This run uses the IHP SG13G2 PDK with a modified .lib file. The gates' delay, capacitance and power values were changed, so the results differ from those of the original IHP SG13G2. The other PDK files (.lef, .gds, wire RC) are unchanged.

$ cat src/rtl/image_frame_rx_if.sv
// Bit-stream input and label-result output channels of the image receiver.
// slave is the receiver side; master is the stream source / label consumer.
interface image_frame_rx_if #(
  parameter int LABEL_W = 4
);
  logic               in_valid;
  logic               in_ready;
  logic               in_bit;
  logic               in_last;
  logic               lbl_valid;
  logic               lbl_ready;
  logic [LABEL_W-1:0] lbl_data;

  modport master (
    output in_valid, in_bit, in_last, lbl_ready,
    input  in_ready, lbl_valid, lbl_data
  );

  modport slave (
    input  in_valid, in_bit, in_last, lbl_ready,
    output in_ready, lbl_valid, lbl_data
  );
endinterface

$ cat src/rtl/image_frame_rx.sv
// Serial image receiver: assembles one pixel bit per beat into an M1-bit
// vector, publishes it atomically to the combinational classifier, waits for
// the label to settle, then hands the label out on a valid/ready channel.
module image_frame_rx #(
  parameter int M1         = 324,
  parameter int LABEL_W    = 4,
  parameter int SETTLE_CYC = 2,
  parameter int CNT_W      = 16
) (
  input  logic               clk,
  input  logic               rst,
  image_frame_rx_if.slave    bus,
  output logic [M1-1:0]      img_out,
  input  logic [LABEL_W-1:0] label_in,
  output logic [CNT_W-1:0]   img_count,
  output logic               frame_err
);

  localparam int IDX_W = $clog2(M1);
  localparam logic [IDX_W-1:0] LAST_IDX    = IDX_W'(M1 - 1);
  localparam logic [3:0]       SETTLE_INIT = 4'(SETTLE_CYC - 1);

  typedef enum logic [1:0] {
    LOAD   = 2'd0,
    SETTLE = 2'd1,
    OUT    = 2'd2
  } state_t;

  state_t             state_r, state_n;
  logic [IDX_W-1:0]   idx_r, idx_n;
  logic [M1-1:0]      shadow_r, shadow_n;
  logic [M1-1:0]      img_r, img_n;
  logic [3:0]         settle_r, settle_n;
  logic               lbl_valid_r, lbl_valid_n;
  logic [LABEL_W-1:0] lbl_data_r, lbl_data_n;
  logic [CNT_W-1:0]   count_r, count_n;
  logic               err_r, err_n;
  logic               in_ready_s;
  logic               beat_s;

  // Receiver is only open for bits while loading and out of reset.
  assign in_ready_s = (state_r == LOAD) && !rst;
  assign beat_s     = bus.in_valid && in_ready_s;

  assign bus.in_ready  = in_ready_s;
  assign bus.lbl_valid = lbl_valid_r;
  assign bus.lbl_data  = lbl_data_r;
  assign img_out       = img_r;
  assign img_count     = count_r;
  assign frame_err     = err_r;

  // Next-state and datapath: frame assembly, length checks, settle wait, label hand-off.
  always_comb begin
    state_n     = state_r;
    idx_n       = idx_r;
    shadow_n    = shadow_r;
    img_n       = img_r;
    settle_n    = settle_r;
    lbl_valid_n = lbl_valid_r;
    lbl_data_n  = lbl_data_r;
    count_n     = count_r;
    err_n       = err_r;
    case (state_r)
      LOAD: begin
        if (beat_s) begin
          shadow_n[idx_r] = bus.in_bit;
          if (idx_r == LAST_IDX) begin
            idx_n = {IDX_W{1'b0}};
            if (bus.in_last) begin
              // Whole vector published in one edge, final bit merged in.
              img_n    = shadow_n;
              settle_n = SETTLE_INIT;
              state_n  = SETTLE;
            end else begin
              // Frame ran past M1 bits: this bit is consumed, frame dropped.
              err_n = 1'b1;
            end
          end else if (bus.in_last) begin
            // Frame ended early: drop it, img_out keeps the previous image.
            err_n = 1'b1;
            idx_n = {IDX_W{1'b0}};
          end else begin
            idx_n = idx_r + IDX_W'(1);
          end
        end else begin
          state_n = LOAD;
        end
      end
      SETTLE: begin
        if (settle_r == 4'd0) begin
          lbl_data_n  = label_in;
          lbl_valid_n = 1'b1;
          state_n     = OUT;
        end else begin
          settle_n = settle_r - 4'd1;
        end
      end
      OUT: begin
        if (bus.lbl_ready) begin
          lbl_valid_n = 1'b0;
          count_n     = count_r + CNT_W'(1);
          state_n     = LOAD;
        end else begin
          state_n = OUT;
        end
      end
      default: begin
        state_n     = LOAD;
        idx_n       = {IDX_W{1'b0}};
        lbl_valid_n = 1'b0;
      end
    endcase
  end

  // State and datapath registers with synchronous reset.
  always_ff @(posedge clk) begin
    if (rst) begin
      state_r     <= LOAD;
      idx_r       <= {IDX_W{1'b0}};
      shadow_r    <= {M1{1'b0}};
      img_r       <= {M1{1'b0}};
      settle_r    <= 4'd0;
      lbl_valid_r <= 1'b0;
      lbl_data_r  <= {LABEL_W{1'b0}};
      count_r     <= {CNT_W{1'b0}};
      err_r       <= 1'b0;
    end else begin
      state_r     <= state_n;
      idx_r       <= idx_n;
      shadow_r    <= shadow_n;
      img_r       <= img_n;
      settle_r    <= settle_n;
      lbl_valid_r <= lbl_valid_n;
      lbl_data_r  <= lbl_data_n;
      count_r     <= count_n;
      err_r       <= err_n;
    end
  end

endmodule

$ cat src/flat_wrapper.sv
// flat-port wrapper written by rule: the top's interface ports become plain ports
module image_frame_rx_flat 
#(
  parameter int M1         = 324,
  parameter int LABEL_W    = 4,
  parameter int SETTLE_CYC = 2,
  parameter int CNT_W      = 16
)
  (clk, rst, img_out, label_in, img_count, frame_err, bus_in_valid, bus_in_bit, bus_in_last, bus_lbl_ready, bus_in_ready, bus_lbl_valid, bus_lbl_data);
  image_frame_rx_if #(.LABEL_W(LABEL_W)) bus_i ();
  input  logic clk;
  input  logic rst;
  output logic [M1-1:0] img_out;
  input  logic [LABEL_W-1:0] label_in;
  output logic [CNT_W-1:0] img_count;
  output logic frame_err;
  input wire logic [$bits(bus_i.in_valid)-1:0] bus_in_valid;
  input wire logic [$bits(bus_i.in_bit)-1:0] bus_in_bit;
  input wire logic [$bits(bus_i.in_last)-1:0] bus_in_last;
  input wire logic [$bits(bus_i.lbl_ready)-1:0] bus_lbl_ready;
  output wire logic [$bits(bus_i.in_ready)-1:0] bus_in_ready;
  output wire logic [$bits(bus_i.lbl_valid)-1:0] bus_lbl_valid;
  output wire logic [$bits(bus_i.lbl_data)-1:0] bus_lbl_data;
  assign bus_i.in_valid = bus_in_valid;
  assign bus_i.in_bit = bus_in_bit;
  assign bus_i.in_last = bus_in_last;
  assign bus_i.lbl_ready = bus_lbl_ready;
  assign bus_in_ready = bus_i.in_ready;
  assign bus_lbl_valid = bus_i.lbl_valid;
  assign bus_lbl_data = bus_i.lbl_data;
  image_frame_rx #(.M1(M1), .LABEL_W(LABEL_W), .SETTLE_CYC(SETTLE_CYC), .CNT_W(CNT_W)) u_core (.clk(clk), .rst(rst), .bus(bus_i), .img_out(img_out), .label_in(label_in), .img_count(img_count), .frame_err(frame_err));
endmodule
$ cat config.mk
export PLATFORM = ihp-sg13g2
export DESIGN_NAME = image_frame_rx_flat
export DESIGN_NICKNAME = d
export VERILOG_FILES = /design/src/rtl/image_frame_rx_if.sv /design/src/rtl/image_frame_rx.sv /design/src/flat_wrapper.sv
export SDC_FILE = /design/constraint.sdc
export NUM_CORES = 1
export LEC_CHECK = 0
export BUFFER_PORTS_ARGS = -buffer_cell sg13g2_buf_2
export CAP_MARGIN = 30
export CORE_ASPECT_RATIO = 0.75
export CORE_MARGIN = 30
export CORE_UTILIZATION = 30
export CTS_CLUSTER_DIAMETER = 120
export DETAILED_ROUTE_END_ITERATION = 12
export HOLD_SLACK_MARGIN = 0.05
export LIB_FILES = /design/modified/sg13g2_stdcell_typ_1p20V_25C.lib
export PLACE_DENSITY_LB_ADDON = 0.05
export SETUP_SLACK_MARGIN = 0.02
export SLEW_MARGIN = 5
export SYNTH_ARGS = -nofsm -noshare
export SYNTH_HDL_FRONTEND = slang
export SYNTH_SLANG_ARGS = --single-unit
$ cat constraint.sdc
create_clock -name clk -period 1.4 [get_ports clk]
set_input_delay 0 -clock clk [delete_from_list [all_inputs] [get_ports clk]]
set_output_delay 0 -clock clk [all_outputs]
set_load 0.05 [all_outputs]
$ cat ihp-sg13g2_excerpts/config.mk
# Some lines of ihp-sg13g2/config.mk
# A value set with ?= is a default, which the design's own settings replace.
export DONT_USE_CELLS += \
sg13g2_lgcp_1 \
sg13g2_sighold \
sg13g2_slgcp_1 \
sg13g2_dfrbp_2
export CORE_MARGIN ?= 17.5
export PLACE_DENSITY ?= 0.65
export MIN_ROUTING_LAYER    ?= Metal2
export MAX_ROUTING_LAYER    ?= Metal5
$ cat ihp-sg13g2_excerpts/tech.lef
# Some lines of ihp-sg13g2/lef/sg13g2_tech.lef
LAYER Metal2
  TYPE ROUTING ;
  DIRECTION VERTICAL ;
  PITCH 0.48 ;
  WIDTH 0.20 ;
END Metal2
LAYER Metal3
  TYPE ROUTING ;
  DIRECTION HORIZONTAL ;
  PITCH 0.42 ;
  WIDTH 0.20 ;
END Metal3
LAYER Metal4
  TYPE ROUTING ;
  DIRECTION VERTICAL ;
  PITCH 0.48 ;
  WIDTH 0.20 ;
END Metal4
LAYER Metal5
  TYPE ROUTING ;
  DIRECTION HORIZONTAL ;
  PITCH 0.42 ;
  WIDTH 0.20 ;
END Metal5
# Some lines of ihp-sg13g2/lef/sg13g2_stdcell.lef
SITE CoreSite
  CLASS CORE ;
  SIZE 0.48 BY 3.78 ;
END CoreSite
$ cat ihp-sg13g2_excerpts/setRC.tcl
# Some lines of ihp-sg13g2/setRC.tcl
# kohm/um and pF/um, for estimates until the routed wires are extracted.
set_layer_rc -layer Metal2 -resistance 2.53519E-03 -capacitance 1.69121E-04
set_layer_rc -layer Metal3 -resistance 1.54329E-03 -capacitance 1.82832E-04
set_layer_rc -layer Metal4 -resistance 6.31424E-04 -capacitance 1.66454E-04
set_layer_rc -layer Metal5 -resistance 6.84051E-04 -capacitance 8.57431E-05
set_wire_rc -signal -resistance 2.07259E-03 -capacitance 1.73072E-04
set_wire_rc -clock -resistance 2.48603E-03 -capacitance 1.44812E-04
$ cat ihp-sg13g2_excerpts/modified/cells.lib
/* Modified .lib (not the original IHP SG13G2 values) */
/* An excerpt, not the whole library; the values are the modified ones that the flow read. It holds,
   for a selection of cell families, the type with the most total area after synthesis of the first
   run. It also covers part of the worst setup path after layout of the first run. Some of that
   path's arcs have their delay table, with only the index points near the path's slews and loads.
   Where several tables fit an arc's edges, the slowest sets its delay; tables that set no delay on
   this path are left out. Further tables are examples, with their first few index points only.
   Other cells, attributes and tables are omitted. */
/* /design/modified/sg13g2_stdcell_typ_1p20V_25C.lib (modified) */
library (sg13g2_stdcell_typ_1p20V_25C) {
  delay_model : table_lookup;
  capacitive_load_unit (1,pf);
  leakage_power_unit : "1pW";
  time_unit : "1ns";
  voltage_unit : "1V";
  input_threshold_pct_fall : 50;
  input_threshold_pct_rise : 50;
  nom_voltage : 1.2;
  output_threshold_pct_fall : 50;
  output_threshold_pct_rise : 50;
  slew_lower_threshold_pct_fall : 20;
  slew_lower_threshold_pct_rise : 20;
  slew_upper_threshold_pct_fall : 80;
  slew_upper_threshold_pct_rise : 80;
  power_lut_template (POWER_7x7ds1) {
    variable_1 : input_transition_time;
    variable_2 : total_output_net_capacitance;
  }
  lu_table_template (TIMING_DELAY_7x7ds1) {
    variable_1 : input_net_transition;
    variable_2 : total_output_net_capacitance;
  }
  power_lut_template (passive_POWER_7x1ds1) {
    variable_1 : input_transition_time;
  }
  cell (sg13g2_a21oi_1) {
    area : 9.072;
    cell_leakage_power : 101.885;
    pin (Y) {
      direction : "output";
      function : "!((A1*A2)+B1)";
      internal_power () {
        related_pin : "B1";
        rise_power (POWER_7x7ds1) {
          index_1 ("0.0186, 0.0966");
          index_2 ("0.001, 0.0234, 0.039");
          values ( \
            "0.00246935, 0.00296204, 0.00291659", \
            "0.0024039, 0.00268801, 0.0027409" \
          );
        }
      }
    }
    pin (A1) {
      direction : "input";
      capacitance : 0.00241114;
    }
    pin (A2) {
      direction : "input";
      capacitance : 0.00243959;
    }
    pin (B1) {
      direction : "input";
      capacitance : 0.00230263;
    }
  }
  cell (sg13g2_a22oi_1) {
    area : 10.8486;
    pin (Y) {
      direction : "output";
      function : "!((A1*A2)+(B1*B2))";
      timing () {
        related_pin : "B1";
        timing_sense : negative_unate;
        timing_type : combinational;
        when : "(A1 * !A2)";
        cell_rise (TIMING_DELAY_7x7ds1) {
          index_1 ("0.0186, 0.0966");
          index_2 ("0.001, 0.0234");
          values ( \
            "0.0450396, 0.149535", \
            "0.0691989, 0.177929" \
          );
        }
      }
    }
    pin (A1) {
      direction : "input";
      capacitance : 0.00248289;
    }
    pin (A2) {
      direction : "input";
      capacitance : 0.00247655;
    }
    pin (B1) {
      direction : "input";
      capacitance : 0.0024303;
    }
    pin (B2) {
      direction : "input";
      capacitance : 0.00241231;
    }
  }
  cell (sg13g2_and2_1) {
    area : 9.072;
    cell_leakage_power : 143.114;
    pin (X) {
      direction : "output";
      function : "(A*B)";
      timing () {
        related_pin : "A";
        timing_sense : positive_unate;
        timing_type : combinational;
        cell_rise (TIMING_DELAY_7x7ds1) {
          index_1 ("0.0186, 0.0966, 0.174");
          index_2 ("0.001, 0.0234");
          values ( \
            "0.0775681, 0.158046", \
            "0.11523, 0.196847", \
            "0.139945, 0.222528" \
          );
        }
      }
    }
    pin (A) {
      direction : "input";
      capacitance : 0.00246628;
    }
    pin (B) {
      direction : "input";
      capacitance : 0.00246004;
    }
  }
  cell (sg13g2_buf_1) {
    area : 7.2576;
    cell_leakage_power : 99.2853;
    pin (X) {
      direction : "output";
      function : "A";
      timing () {
        related_pin : "A";
        timing_sense : positive_unate;
        timing_type : combinational;
        cell_fall (TIMING_DELAY_7x7ds1) {
          index_1 ("0.0186, 0.0966, 0.174");
          index_2 ("0.001, 0.0234");
          values ( \
            "0.0437396, 0.0895495", \
            "0.0709495, 0.117973", \
            "0.0874994, 0.135675" \
          );
        }
      }
    }
    pin (A) {
      direction : "input";
      capacitance : 0.00183335;
    }
  }
  cell (sg13g2_dfrbpq_1) {
    area : 48.9888;
    cell_leakage_power : 408.413;
    pin (Q) {
      direction : "output";
      function : "IQ";
      timing () {
        related_pin : "CLK";
        timing_sense : non_unate;
        timing_type : rising_edge;
        cell_rise (TIMING_DELAY_7x7ds1) {
          index_1 ("0.0186, 0.0966, 0.174");
          index_2 ("0.001, 0.0234, 0.039");
          values ( \
            "0.226652, 0.321256, 0.384064", \
            "0.28113, 0.376568, 0.439544", \
            "0.31835, 0.413612, 0.476573" \
          );
        }
      }
    }
    pin (CLK) {
      direction : "input";
      capacitance : 0.00240962;
      internal_power () {
        rise_power (passive_POWER_7x1ds1) {
          index_1 ("0.0186, 0.0966, 0.174");
          values ( \
            "0.0127038, 0.0122596, 0.0122899" \
          );
        }
      }
    }
    pin (D) {
      direction : "input";
      capacitance : 0.00123507;
    }
    pin (RESET_B) {
      direction : "input";
      capacitance : 0.00442539;
    }
    ff (IQ,IQN) {
      clear : "RESET_B'";
      clocked_on : "CLK";
      next_state : "D";
    }
  }
  cell (sg13g2_inv_1) {
    area : 5.4432;
    cell_leakage_power : 49.7725;
    pin (Y) {
      direction : "output";
      function : "!(A)";
      timing () {
        related_pin : "A";
        timing_sense : negative_unate;
        timing_type : combinational;
        cell_rise (TIMING_DELAY_7x7ds1) {
          index_1 ("0.0186, 0.0966, 0.174");
          index_2 ("0.001, 0.0234");
          values ( \
            "0.0160405, 0.0662196", \
            "0.0310701, 0.0993556", \
            "0.0385783, 0.125603" \
          );
        }
      }
    }
    pin (A) {
      direction : "input";
      capacitance : 0.00275275;
    }
  }
  cell (sg13g2_mux2_1) {
    area : 18.144;
    cell_leakage_power : 162.584;
    pin (X) {
      direction : "output";
      function : "(!S*A0)+(S*A1)";
      timing () {
        related_pin : "A0";
        timing_sense : positive_unate;
        timing_type : combinational;
        cell_rise (TIMING_DELAY_7x7ds1) {
          index_1 ("0.0186, 0.0966, 0.174");
          index_2 ("0.001, 0.0234");
          values ( \
            "0.0645429, 0.122237", \
            "0.0935559, 0.151521", \
            "0.113299, 0.171994" \
          );
        }
      }
    }
    pin (A0) {
      direction : "input";
      capacitance : 0.00261372;
    }
    pin (A1) {
      direction : "input";
      capacitance : 0.00271153;
    }
    pin (S) {
      direction : "input";
      capacitance : 0.00474729;
    }
  }
  cell (sg13g2_nand2_1) {
    area : 7.2576;
    cell_leakage_power : 55.247;
    pin (Y) {
      direction : "output";
      function : "!(A*B)";
    }
    pin (A) {
      direction : "input";
      capacitance : 0.00245304;
    }
    pin (B) {
      direction : "input";
      capacitance : 0.0025314;
    }
  }
  cell (sg13g2_nand2b_1) {
    area : 9.072;
    pin (Y) {
      direction : "output";
      function : "!(!A_N*B)";
      timing () {
        related_pin : "B";
        timing_sense : negative_unate;
        timing_type : combinational;
        cell_fall (TIMING_DELAY_7x7ds1) {
          index_1 ("0.0186, 0.0966");
          index_2 ("0.001, 0.0234");
          values ( \
            "0.0393696, 0.137806", \
            "0.0636159, 0.174685" \
          );
        }
      }
    }
    pin (A_N) {
      direction : "input";
      capacitance : 0.00190585;
    }
    pin (B) {
      direction : "input";
      capacitance : 0.00257156;
    }
  }
  cell (sg13g2_nor2_1) {
    area : 7.2576;
    cell_leakage_power : 53.071;
    pin (Y) {
      direction : "output";
      function : "!(A+B)";
    }
    pin (A) {
      direction : "input";
      capacitance : 0.00231092;
    }
    pin (B) {
      direction : "input";
      capacitance : 0.00221849;
    }
  }
  cell (sg13g2_nor2_2) {
    area : 10.8864;
    pin (Y) {
      direction : "output";
      function : "!(A+B)";
      timing () {
        related_pin : "B";
        timing_sense : negative_unate;
        timing_type : combinational;
        cell_rise (TIMING_DELAY_7x7ds1) {
          index_1 ("0.0186, 0.0966");
          index_2 ("0.0234, 0.039");
          values ( \
            "0.086406, 0.126128", \
            "0.115921, 0.156535" \
          );
        }
      }
    }
    pin (A) {
      direction : "input";
      capacitance : 0.00441052;
    }
    pin (B) {
      direction : "input";
      capacitance : 0.00425928;
    }
  }
  cell (sg13g2_o21ai_1) {
    area : 9.072;
    cell_leakage_power : 102.578;
    pin (Y) {
      direction : "output";
      function : "!((A1+A2)*B1)";
      timing () {
        related_pin : "A1";
        timing_sense : negative_unate;
        timing_type : combinational;
        cell_rise (TIMING_DELAY_7x7ds1) {
          index_1 ("0.0186, 0.0966, 0.174");
          index_2 ("0.001, 0.0234, 0.039");
          values ( \
            "0.0568153, 0.190083, 0.281336", \
            "0.0810461, 0.217627, 0.309121", \
            "0.0968014, 0.2412, 0.333029" \
          );
        }
      }
      internal_power () {
        related_pin : "B1";
        rise_power (POWER_7x7ds1) {
          index_1 ("0.0186, 0.0966, 0.174");
          index_2 ("0.001, 0.0234, 0.039");
          values ( \
            "0.00127734, 0.0016647, 0.00165895", \
            "0.00116167, 0.00148667, 0.00151607", \
            "0.0012735, 0.00137757, 0.00148041" \
          );
        }
      }
    }
    pin (A1) {
      direction : "input";
      capacitance : 0.00286582;
    }
    pin (A2) {
      direction : "input";
      capacitance : 0.00283951;
    }
    pin (B1) {
      direction : "input";
      capacitance : 0.00272819;
    }
  }
  cell (sg13g2_or2_1) {
    area : 9.072;
    cell_leakage_power : 130.98;
    pin (X) {
      direction : "output";
      function : "(A+B)";
      timing () {
        related_pin : "A";
        timing_sense : positive_unate;
        timing_type : combinational;
        cell_fall (TIMING_DELAY_7x7ds1) {
          index_1 ("0.0186, 0.0966");
          index_2 ("0.001, 0.0234, 0.039");
          values ( \
            "0.128892, 0.218753, 0.268832", \
            "0.169702, 0.260706, 0.310829" \
          );
        }
      }
    }
    pin (A) {
      direction : "input";
      capacitance : 0.0021725;
    }
    pin (B) {
      direction : "input";
      capacitance : 0.00202147;
    }
  }
  cell (sg13g2_tiehi) {
    area : 7.2576;
    cell_leakage_power : 40.6463;
    pin (L_HI) {
      direction : "output";
      function : "1";
    }
  }
  cell (sg13g2_xor2_1) {
    area : 14.5152;
    cell_leakage_power : 99.8012;
    pin (X) {
      direction : "output";
      function : "(A^B)";
      timing () {
        related_pin : "A";
        timing_sense : non_unate;
        timing_type : combinational;
        cell_rise (TIMING_DELAY_7x7ds1) {
          index_1 ("0.0186, 0.0966, 0.174");
          index_2 ("0.001, 0.0234");
          values ( \
            "0.0675351, 0.219267", \
            "0.100441, 0.257332", \
            "0.120577, 0.289374" \
          );
        }
      }
    }
    pin (A) {
      direction : "input";
      capacitance : 0.0042515;
    }
    pin (B) {
      direction : "input";
      capacitance : 0.00380035;
    }
  }
}
# results with the modified .lib
# The excerpt's cells in the synthesized netlist of the first run
# cell count total_area_um2
set synth_cells_by_type {}
lappend synth_cells_by_type {dfrbpq_1 684 33508.3}
lappend synth_cells_by_type {o21ai_1 650 5896.8}
lappend synth_cells_by_type {a21oi_1 442 4009.8}
lappend synth_cells_by_type {a22oi_1 324 3514.9}
lappend synth_cells_by_type {nand2_1 353 2561.9}
lappend synth_cells_by_type {buf_1 186 1349.9}
lappend synth_cells_by_type {nor2_1 65 471.7}
lappend synth_cells_by_type {xor2_1 12 174.2}
lappend synth_cells_by_type {nand2b_1 14 127.0}
lappend synth_cells_by_type {or2_1 14 127.0}
lappend synth_cells_by_type {mux2_1 6 108.9}
lappend synth_cells_by_type {and2_1 11 99.8}
lappend synth_cells_by_type {inv_1 10 54.4}
lappend synth_cells_by_type {nor2_2 4 43.5}
lappend synth_cells_by_type {tiehi 1 7.3}
lappend synth_cells_by_type {{types not in the excerpt (23)} 536 8094.0}
lappend synth_cells_by_type {{all cells} 3312 60149.6}

# Worst setup path after layout of the first run, arc by arc
# Loads are pin plus wire capacitance. Wire resistance can move a delay away from a plain table lookup.
dict set report layout_path_start {
  path_kind {reg-to-reg}
  launch_clock_arrival_ns 0.2796
}
# cell pins edges input_wire_delay_ns in_slew_ns fanout load_pF arc_delay_ns t_out_ns
set layout_arcs {}
lappend layout_arcs {dfrbpq_1 CLK->Q rise->rise 0.0000 0.0212 2 0.0078 0.2574 0.5370}
lappend layout_arcs {buf_2 A->X rise->rise 0.0001 0.0608 2 0.0120 0.0773 0.6144}
lappend layout_arcs {nand2b_1 B->Y rise->fall 0.0001 0.0303 3 0.0139 0.1007 0.7152}
lappend layout_arcs {or2_1 A->X fall->fall 0.0001 0.0950 3 0.0168 0.2330 0.9482}
lappend layout_arcs {buf_1 A->X fall->fall 0.0002 0.0952 2 0.0086 0.0863 1.0348}
lappend layout_arcs {nor2_2 B->Y fall->rise 0.0001 0.0309 3 0.0293 0.1059 1.1408}
lappend layout_arcs {buf_4 A->X rise->rise 0.0004 0.1180 6 0.0925 0.1587 1.2998}
lappend layout_arcs {a21oi_1 A1->Y rise->fall 0.0089 0.0927 1 0.0060 0.0721 1.3808}
lappend layout_arcs {a22oi_1 B1->Y fall->rise 0.0001 0.0510 1 0.0034 0.0662 1.4471}
dict set report layout_capture {
  arrival_ns 1.4471
  required_time_ns 1.4945
  slack_ns 0.0474
}

# results with the modified .lib
==> flow_summary.html, run 1 <==
<table>
<tr><th>Metric</th><th>Value</th></tr>
<tr><th colspan="2">Power and ir drop</th></tr>
<tr><td>Worst IR drop on VDD</td><td>44.0 mV</td></tr>
<tr><td>LEAKAGE</td><td>5710 nW</td></tr>
<tr><td>Total power draw</td><td>slightly above 50 mW</td></tr>
<tr><td>Switching Power</td><td>7.55 mW</td></tr>
<tr><td>Internal power of the cells</td><td>43.1 mW</td></tr>
<tr><td>Power density of the placed cells</td><td>635 nW/um2</td></tr>
<tr><td>Sequential cell fraction of total power</td><td>0.629</td></tr>
<tr><td>Switching power share of the total</td><td>0.149</td></tr>
<tr><td>Clock power share</td><td>0.322</td></tr>
<tr><td>Part of the power in combinational logic</td><td>0.049</td></tr>
<tr><th colspan="2">Floorplan</th></tr>
<tr><td>Die height</td><td>448 um</td></tr>
<tr><td>Starting density of the core</td><td>0.302</td></tr>
<tr><td>Boundary Pins</td><td>357</td></tr>
<tr><td>Die width</td><td>577 um</td></tr>
<tr><td>Number of standard-cell rows in the floorplan</td><td>roughly 100</td></tr>
<tr><td>Tapcell Cnt</td><td>0</td></tr>
<tr><td>Core Box Area</td><td>199000 um2</td></tr>
<tr><td>DIE AREA</td><td>about 260000 um2</td></tr>
<tr><th colspan="2">Detailed routing</th></tr>
<tr><td>DRC violations left</td><td>0</td></tr>
<tr><td>Total wire length after detailed routing</td><td>182 mm</td></tr>
<tr><td>Number of vias after detailed routing</td><td>a little under 30000</td></tr>
<tr><td>Number of nets with antenna violations after detailed routing</td><td>0</td></tr>
<tr><td>Detail-routed net length per standard cell</td><td>35.0 um</td></tr>
<tr><td>1st-pass router iterations</td><td>5</td></tr>
<tr><td>Number of DRC markers after the initial detailed-route iteration</td><td>~1200</td></tr>
<tr><td>Via count normalized by instance count</td><td>approximately 5.7</td></tr>
<tr><th colspan="2">Timing</th></tr>
<tr><td>Final count of hold timing violations</td><td>0</td></tr>
<tr><td>Setup violators final</td><td>0</td></tr>
<tr><td>Period Utilization, post-route</td><td>0.966</td></tr>
<tr><td>Worst setup skew after layout</td><td>0.00789 ns</td></tr>
<tr><td>Setup Total Neg Slack</td><td>0 ns</td></tr>
<tr><td>Max-slew headroom at the worst pin</td><td>0.871</td></tr>
<tr><td>Minimum clock period after layout</td><td>1.35 ns</td></tr>
<tr><td>Pins Over Slew Limit</td><td>0</td></tr>
<tr><td>Transition time of the tightest slew-check pin</td><td>roughly 0.32 ns</td></tr>
<tr><td>Pins over their fanout limit</td><td>1</td></tr>
<tr><td>Unrepaired setup endpoints after global routing</td><td>yes</td></tr>
<tr><td>Setup slack after layout</td><td>0.0474 ns</td></tr>
<tr><td>Final-layout worst hold slack</td><td>0.267 ns</td></tr>
<tr><td>Top achievable clock speed</td><td>0.739 GHz</td></tr>
<tr><th colspan="2">Global routing</th></tr>
<tr><td>Overflow after GRT</td><td>0</td></tr>
<tr><td>Via count of the first global-routing pass</td><td>30800</td></tr>
<tr><td>Total routing resource utilization after global routing</td><td>0.0878</td></tr>
<tr><td>Number of antenna violations at the first check in global routing</td><td>0</td></tr>
<tr><td>Wire length of the first global-routing pass</td><td>253 mm</td></tr>
<tr><td>Largest net degree at the start of global routing</td><td>17</td></tr>
<tr><th colspan="2">Clock tree</th></tr>
<tr><td>Clock buffer depth</td><td>3</td></tr>
<tr><td>Clock Latency Late Sink</td><td>around 0.28 ns</td></tr>
<tr><td>CTS Buf Count</td><td>103</td></tr>
<tr><td>CTS H-tree depth</td><td>4</td></tr>
<tr><td>Clock tree from TritonCTS</td><td>done</td></tr>
<tr><td>Number of clock sinks</td><td>684</td></tr>
<tr><td>Reg clk slew, reported paths</td><td>~0.020 ns</td></tr>
<tr><td>Root buffer selected by CTS</td><td>buf_16</td></tr>
<tr><th colspan="2">Synthesis</th></tr>
<tr><td>Average size of a mapped cell</td><td>18.2 um2</td></tr>
<tr><td>Number of register bits inferred by synthesis</td><td>684</td></tr>
<tr><td>Main flop type after synthesis</td><td>dfrbpq_1</td></tr>
<tr><td>Cell area after technology mapping</td><td>around 60000 um2</td></tr>
<tr><td>Number of instances in the synthesized netlist</td><td>3312</td></tr>
<tr><td>Count of cell types in the netlist</td><td>38</td></tr>
<tr><td>Dominant cell type by area after synthesis</td><td>dfrbpq_1</td></tr>
<tr><td>List of most frequent post-synthesis cells</td><td>dfrbpq_1, o21ai_1, a21oi_1, nand2_1, a22oi_1</td></tr>
<tr><td>Most common cell in the synthesized netlist</td><td>dfrbpq_1</td></tr>
<tr><td>Top post-synthesis cells by area</td><td>dfrbpq_1, o21ai_1, a21oi_1</td></tr>
<tr><td>Post-synthesis sequential area ratio</td><td>0.557</td></tr>
<tr><td>Yosys warning count</td><td>1</td></tr>
<tr><td>Post-synth top area share</td><td>0.557</td></tr>
<tr><th colspan="2">Critical path</th></tr>
<tr><td>Maximum fanout along the worst path</td><td>6</td></tr>
<tr><td>Worst Setup End Kind</td><td>flop</td></tr>
<tr><td>Cells traversed along the worst timing path</td><td>buf_2, nand2b_1, or2_1, buf_1, nor2_2, buf_4, a21oi_1, a22oi_1</td></tr>
<tr><td>Sort of element at the start of the critical path</td><td>flop</td></tr>
<tr><td>Count of cells along the worst register-to-register path</td><td>8</td></tr>
<tr><td>End of the worst register-to-register path</td><td>u_core.shadow_r[75]</td></tr>
<tr><td>Endpoint of the most critical setup path</td><td>u_core.shadow_r[75]</td></tr>
<tr><td>Worst path required time</td><td>1.49 ns</td></tr>
<tr><td>Depth of the critical timing path with buffers and inverters included</td><td>8</td></tr>
<tr><td>Dominant delay contributor by cell family on the critical path</td><td>simple AND/OR/NAND/NOR gates</td></tr>
<tr><td>Critical Path AT</td><td>1.45 ns</td></tr>
<tr><td>Worst path bufs/invs</td><td>3</td></tr>
<tr><td>Critical path launch point</td><td>u_core.idx_r[3]</td></tr>
<tr><td>R2r setup slk</td><td>0.05 ns</td></tr>
<tr><td>Worst path slowest cell</td><td>dfrbpq_1</td></tr>
<tr><td>Source of the worst register-to-register timing path</td><td>u_core.idx_r[3]</td></tr>
<tr><td>Delay of the slowest critical-path stage</td><td>0.26 ns</td></tr>
<tr><td>Type of the worst setup path</td><td>reg -&gt; reg</td></tr>
<tr><th colspan="2">Layout</th></tr>
<tr><td>Post-layout net count</td><td>5196</td></tr>
<tr><td>Number of antenna repair diodes</td><td>0</td></tr>
<tr><td>Post-layout utilization of the core</td><td>0.401</td></tr>
<tr><td>Post-layout instance area</td><td>79800 um2</td></tr>
<tr><td>Flip-flop and latch area</td><td>33500 um2</td></tr>
<tr><td>Layout area overhead</td><td>32.7%</td></tr>
<tr><td>Layout Cells excl Fill</td><td>about 5200</td></tr>
<tr><td>Ratio of cells with drive above 1 in the final layout</td><td>0.267</td></tr>
<tr><td>Fillcell total</td><td>12600</td></tr>
<tr><td>Area of the multi-input gates</td><td>21300 um2</td></tr>
<tr><th colspan="2">Placement</th></tr>
<tr><td>Last weighted congestion value of the routability-driven placer</td><td>between 0.5 and 0.6</td></tr>
<tr><td>Port Buf Inserts</td><td>356</td></tr>
<tr><td>Area of placed instances</td><td>71300 um2</td></tr>
<tr><td>HPWL after DPL</td><td>143 mm</td></tr>
<tr><td>Setup slack at placement</td><td>-0.317 ns</td></tr>
<tr><td>Number of placed cells counting well taps</td><td>between 4000 and 5000</td></tr>
<tr><th colspan="2">Flow run</th></tr>
<tr><td>Max-cap check violation count</td><td>0</td></tr>
<tr><th colspan="2">Worst hold path</th></tr>
<tr><td>Class of the worst hold path</td><td>in -&gt; reg</td></tr>
<tr><th colspan="2">Outcome</th></tr>
<tr><td>Run status</td><td>complete, but fails checks</td></tr>
<tr><td>Violated checks</td><td>max-fanout violations</td></tr>
</table>
-- layout by cell type, fill, tap and decap left out, types with 2 or more instances in the layout --
master and n:
o21ai_1 650, buf_2 822, nand2b_1 12, nor2_1 48
dlygate4sd3_1 9, nand2_1 345, inv_1 10, nand3_1 13
nor3_1 14, xor2_1 12, nor4_1 2, dfrbpq_1 673
buf_8 60, a22oi_1 324, buf_16 128, nor4_2 3
nand2_2 11, nand3b_1 4, xnor2_1 10, tiehi 684
nor3_2 6, or2_1 11, or3_1 2, buf_1 521
nand4_1 7, mux2_1 6, a21oi_2 225, buf_4 90
nor2b_1 8, and2_1 10, dfrbpq_2 11, nor2b_2 3
nand2b_2 3, nor2_2 21, a21oi_1 427, or2_2 3
-- area by class of cell --
type                       count  share of cell area
clock buffer                 113              0.0642
clock inverter                 1            0.000136
inverter                      11            0.000909
multi-input combinational   2185               0.267
sequential                   684               0.420
tie                          684              0.0622
timing repair buffer        1517               0.185
-- state kept, by name, indices dropped and copies added (netlist names) --
signal and flops:
u_core.frame_err 1, u_core.state_r 2, u_core.idx_r 9, u_core.bus.lbl_data 4, u_core.settle_r 4, u_core.shadow_r 323, u_core.img_count 16, u_core.bus.lbl_valid 1
u_core.img_out 324
-- kinds of logic (layout without fill, tap and decap cells) --
group                  after synthesis  after routing  share of synthesized area
flip-flops                         684            684                      0.557
AND/OR/NAND/NOR                    530            530                     0.0696
multiplexers                         6              6                    0.00181
buffers and inverters              442           1642                     0.0921
AO/OA/AOI/OAI                     1627           1627                      0.274
XOR/XNOR                            22             22                    0.00531
other                                1            684                   0.000121
-- worst register-to-register path: stages, from the launching register on --
cell and delay (ns):
dfrbpq_1 0.26, buf_2 0.08, nand2b_1 0.10, or2_1 0.23
buf_1 0.09, nor2_2 0.11, buf_4 0.16, a21oi_1 0.08
a22oi_1 0.07
-- worst min-delay path by stage --
stage                        from                    to  slack [ns]  cells after the start
floorplan                     rst          bus_in_ready        0.14                      2
global placement    bus_lbl_ready     u_core.state_r[1]        0.22                      4
detailed placement  bus_lbl_ready  u_core.bus.lbl_valid        0.22                      4
CTS                 bus_lbl_ready     u_core.state_r[1]        0.16                      5
global route        bus_lbl_ready  u_core.bus.lbl_valid        0.16                      5
finish                 bus_in_bit   u_core.img_out[323]        0.27                      4
-- power groups by stage --
stage	Sequential (mW)	Clock [mW]	Combinational [mW]
final	31.9	16.3	2.48
after global routing	31.9	17.3	2.81
after CTS	31.9	16.6	2.40
after detailed placement	32.1	0	2.36
after global placement	32.1	0	2.37
after floorplan	32.0	0	1.23
-- routing by layer --
layer / routed length (um) / vias to the layer above / track usage
Metal1: - / 15400 / -
Metal2: 86900 / 13700 / 0.186
Metal3: 93000 / 292 / 0.166
Metal4: 1760 / 2 / 0
Metal5: 4 / - / 0
-- what timing repair did --
item	CTS	global route
pin swaps	18	113
endpoints found under the setup margin	420	628
setup buffers	28	86
gates resized for setup	68	364
hold endpoints to repair	24	0
hold buffers	9	0
No activity file was read; power rests on OpenSTA's default activity.
==> run 2, diff against run 1 <==
--- a/config.mk
+++ b/config.mk
@@ -7,7 +7,7 @@
 export LEC_CHECK = 0
 export BUFFER_PORTS_ARGS = -buffer_cell sg13g2_buf_2
 export CAP_MARGIN = 30
-export CORE_ASPECT_RATIO = 0.75
+export CORE_ASPECT_RATIO = 1.25
 export CORE_MARGIN = 30
 export CORE_UTILIZATION = 30
 export CTS_CLUSTER_DIAMETER = 120
# results with the modified .lib
==> flow_summary.html, run 2 (same netlist as run 1, synthesis figures left out) <==
<table>
<tr><th>Metric</th><th>Value</th></tr>
<tr><th colspan="2">Outcome</th></tr>
<tr><td>Run status</td><td>complete, but fails checks</td></tr>
<tr><td>Violated checks</td><td>max-fanout violations</td></tr>
<tr><th colspan="2">Placement</th></tr>
<tr><td>Last weighted congestion value of the routability-driven placer</td><td>0.519 (+1.3%)</td></tr>
<tr><td>HPWL after DPL</td><td>143 mm (-0.24%)</td></tr>
<tr><td>Setup slack at placement</td><td>-0.157 ns (+0.161 ns)</td></tr>
<tr><td>Area of placed instances</td><td>71800 um2 (+0.68%)</td></tr>
<tr><td>Port Buf Inserts</td><td>356 (unchanged)</td></tr>
<tr><td>Number of placed cells counting well taps</td><td>5018 (+1.1%)</td></tr>
<tr><th colspan="2">Timing</th></tr>
<tr><td>Setup violators final</td><td>0 (unchanged)</td></tr>
<tr><td>Unrepaired setup endpoints after global routing</td><td>yes</td></tr>
<tr><td>Setup Total Neg Slack</td><td>0 ns (unchanged)</td></tr>
<tr><td>Worst setup skew after layout</td><td>0.00762 ns (-0.000263 ns)</td></tr>
<tr><td>Minimum clock period after layout</td><td>1.35 ns (-0.00109 ns)</td></tr>
<tr><td>Pins Over Slew Limit</td><td>0 (unchanged)</td></tr>
<tr><td>Max-slew headroom at the worst pin</td><td>0.835 (-0.0362)</td></tr>
<tr><td>Transition time of the tightest slew-check pin</td><td>0.414 ns (+0.0908 ns)</td></tr>
<tr><td>Pins over their fanout limit</td><td>1 (unchanged)</td></tr>
<tr><td>Top achievable clock speed</td><td>0.740 GHz (about the same)</td></tr>
<tr><td>Period Utilization, post-route</td><td>0.965 (about the same)</td></tr>
<tr><td>Final-layout worst hold slack</td><td>0.262 ns (-0.00519 ns)</td></tr>
<tr><td>Setup slack after layout</td><td>0.0485 ns (+0.00109 ns)</td></tr>
<tr><td>Final count of hold timing violations</td><td>0 (unchanged)</td></tr>
<tr><th colspan="2">Detailed routing</th></tr>
<tr><td>Total wire length after detailed routing</td><td>183 mm (+0.96%)</td></tr>
<tr><td>Number of DRC markers after the initial detailed-route iteration</td><td>1720 (+38%)</td></tr>
<tr><td>DRC violations left</td><td>0 (unchanged)</td></tr>
<tr><td>Number of vias after detailed routing</td><td>30000 (+1.8%)</td></tr>
<tr><td>1st-pass router iterations</td><td>5 (unchanged)</td></tr>
<tr><td>Detail-routed net length per standard cell</td><td>35.0 um (about the same)</td></tr>
<tr><td>Number of nets with antenna violations after detailed routing</td><td>0 (unchanged)</td></tr>
<tr><td>Via count normalized by instance count</td><td>5.72 (+0.87%)</td></tr>
<tr><th colspan="2">Clock tree</th></tr>
<tr><td>Reg clk slew, reported paths</td><td>0.02 ns (about the same)</td></tr>
<tr><td>Number of clock sinks</td><td>684 (unchanged)</td></tr>
<tr><td>CTS H-tree depth</td><td>4 (unchanged)</td></tr>
<tr><td>Clock buffer depth</td><td>3 (unchanged)</td></tr>
<tr><td>Clock Latency Late Sink</td><td>0.28 ns (about the same)</td></tr>
<tr><td>Clock tree from TritonCTS</td><td>done</td></tr>
<tr><td>Root buffer selected by CTS</td><td>buf_16</td></tr>
<tr><td>CTS Buf Count</td><td>103 (unchanged)</td></tr>
<tr><th colspan="2">Floorplan</th></tr>
<tr><td>Die width</td><td>461 um (-20%)</td></tr>
<tr><td>Number of standard-cell rows in the floorplan</td><td>132 (+29%)</td></tr>
<tr><td>Core Box Area</td><td>200000 um2 (+0.19%)</td></tr>
<tr><td>Tapcell Cnt</td><td>0 (unchanged)</td></tr>
<tr><td>Die height</td><td>561 um (+25%)</td></tr>
<tr><td>Boundary Pins</td><td>357 (unchanged)</td></tr>
<tr><td>DIE AREA</td><td>258000 um2 (about the same)</td></tr>
<tr><td>Starting density of the core</td><td>0.302 (-0.000561)</td></tr>
<tr><th colspan="2">Worst hold path</th></tr>
<tr><td>Start point of the worst hold path</td><td>rst</td></tr>
<tr><td>Worst hold stages</td><td>3 (-1)</td></tr>
<tr><td>Endpoint of the worst hold-timing path</td><td>u_core.idx_r[2]</td></tr>
<tr><td>Class of the worst hold path</td><td>in -&gt; reg</td></tr>
<tr><th colspan="2">Critical path</th></tr>
<tr><td>R2r setup slk</td><td>0.05 ns (about the same)</td></tr>
<tr><td>Worst Setup End Kind</td><td>flop</td></tr>
<tr><td>Source of the worst register-to-register timing path</td><td>u_core.idx_r[5]</td></tr>
<tr><td>End of the worst register-to-register path</td><td>u_core.shadow_r[114]</td></tr>
<tr><td>Worst path required time</td><td>1.50 ns (about the same)</td></tr>
<tr><td>Count of cells along the worst register-to-register path</td><td>9 (+1)</td></tr>
<tr><td>Maximum fanout along the worst path</td><td>7 (+1)</td></tr>
<tr><td>Sort of element at the start of the critical path</td><td>flop</td></tr>
<tr><td>Type of the worst setup path</td><td>reg -&gt; reg</td></tr>
<tr><td>Critical Path AT</td><td>1.46 ns (about the same)</td></tr>
<tr><th colspan="2">Power and ir drop</th></tr>
<tr><td>Sequential cell fraction of total power</td><td>0.629 (about the same)</td></tr>
<tr><td>Switching Power</td><td>7.52 mW (-0.46%)</td></tr>
<tr><td>Clock power share</td><td>0.321 (about the same)</td></tr>
<tr><td>Worst IR drop on VDD</td><td>19.2 mV (-56%)</td></tr>
<tr><td>LEAKAGE</td><td>5710 nW (about the same)</td></tr>
<tr><td>Power density of the placed cells</td><td>632 nW/um2 (-0.35%)</td></tr>
<tr><td>Internal power of the cells</td><td>43.1 mW (about the same)</td></tr>
<tr><td>Switching power share of the total</td><td>0.148 (-0.000676)</td></tr>
<tr><td>Part of the power in combinational logic</td><td>0.049 (about the same)</td></tr>
<tr><th colspan="2">Layout</th></tr>
<tr><td>Layout Cells excl Fill</td><td>5241 (+0.89%)</td></tr>
<tr><td>Post-layout instance area</td><td>80100 um2 (+0.35%)</td></tr>
<tr><td>Number of antenna repair diodes</td><td>0 (unchanged)</td></tr>
<tr><td>Ratio of cells with drive above 1 in the final layout</td><td>0.273 (+0.00567)</td></tr>
<tr><td>Most used cells in the layout excluding fill and tap cells</td><td>buf_2, tiehi, dfrbpq_1</td></tr>
<tr><td>Post-layout net count</td><td>5242 (+0.89%)</td></tr>
<tr><td>Fillcell total</td><td>12600 (+0.34%)</td></tr>
<tr><td>Flip-flop and latch area</td><td>33500 um2 (about the same)</td></tr>
<tr><td>Most common cell after layout, fill and taps aside</td><td>buf_2</td></tr>
<tr><td>Area of the multi-input gates</td><td>21300 um2 (-0.24%)</td></tr>
<tr><td>Layout area overhead</td><td>33.1%</td></tr>
<tr><td>Flip-flop count of the largest register, all copies and words added</td><td>324 (unchanged)</td></tr>
<tr><th colspan="2">Flow run</th></tr>
<tr><td>Max-cap check violation count</td><td>0 (unchanged)</td></tr>
<tr><th colspan="2">Global routing</th></tr>
<tr><td>Overflow after GRT</td><td>0 (unchanged)</td></tr>
<tr><td>Via count of the first global-routing pass</td><td>30300 (-1.4%)</td></tr>
<tr><td>Total routing resource utilization after global routing</td><td>0.0900 (+0.00221)</td></tr>
<tr><td>Number of antenna violations at the first check in global routing</td><td>1 (+1)</td></tr>
<tr><td>Largest net degree at the start of global routing</td><td>17 (unchanged)</td></tr>
<tr><td>Wire length of the first global-routing pass</td><td>254 mm (+0.37%)</td></tr>
</table>
==> run 2: final cells by class <==
class                      count  area share
clock inverter                 1    0.000136
tie                          684      0.0620
multi-input combinational   2185       0.266
inverter                      11    0.000770
sequential                   684       0.419
clock buffer                 113      0.0640
timing repair buffer        1563       0.189
==> run 2: worst max-delay path by stage <==
stage / start / end / slack (ns) / cells past startpoint
finish: u_core.idx_r[5] / u_core.shadow_r[114] / 0.05 / 9
global placement: u_core.idx_r[1] / u_core.shadow_r[223] / -0.15 / 7
global route: u_core.idx_r[8] / u_core.shadow_r[151] / -0.02 / 9
detailed placement: u_core.idx_r[8] / u_core.img_out[246] / -0.16 / 8
floorplan: u_core.state_r[0] / u_core.img_out[100] / 0.005 / 11
CTS: u_core.idx_r[0] / u_core.shadow_r[278] / 0.008 / 9
==> run 2: critical path, cell delays in order, from the launching register on <==
cell and delay (ns):
dfrbpq_1 0.27, buf_2 0.09, nand2_2 0.05, nand2b_2 0.13
or2_2 0.29, buf_1 0.09, buf_1 0.07, o21ai_1 0.07
buf_2 0.09, a22oi_1 0.04
==> run 2: power groups by stage <==
stage          logic, mW  clock network (mW)  registers [mW]
4_1_cts             2.46                16.6            31.9
3_3_place_gp        2.42                   0            32.0
5_1_grt             2.85                17.3            31.9
3_5_place_dp        2.42                   0            32.1
2_1_floorplan       1.23                   0            32.0
6_report            2.50                16.3            31.9
==> run 2: stage by stage <==
stage           util  total power [mW]
6_report       0.401              50.7
5_1_grt        0.401              52.1
4_1_cts        0.388              50.9
3_5_place_dp   0.360              34.5
3_3_place_gp   0.360              34.5
2_1_floorplan      -              33.2
==> run 2: routing by layer <==
metal   vias to the layer above  GRT usage  wire, um
Metal5                        -          0        97
Metal4                       10   0.000436      4340
Metal3                      504      0.151     84300
Metal2                    13900      0.214     94700
Metal1                    15600          -         -
==> run 2: what timing repair did <==
| item | 4_1_cts | 5_1_grt |
|---|---|---|
| pin swaps | 13 | 79 |
| setup buffers | 20 | 81 |
| hold endpoints to repair | 23 | 0 |
| resized for setup | 67 | 360 |
| endpoints found under the setup margin | 511 | 639 |
| hold buffers | 10 | 0 |
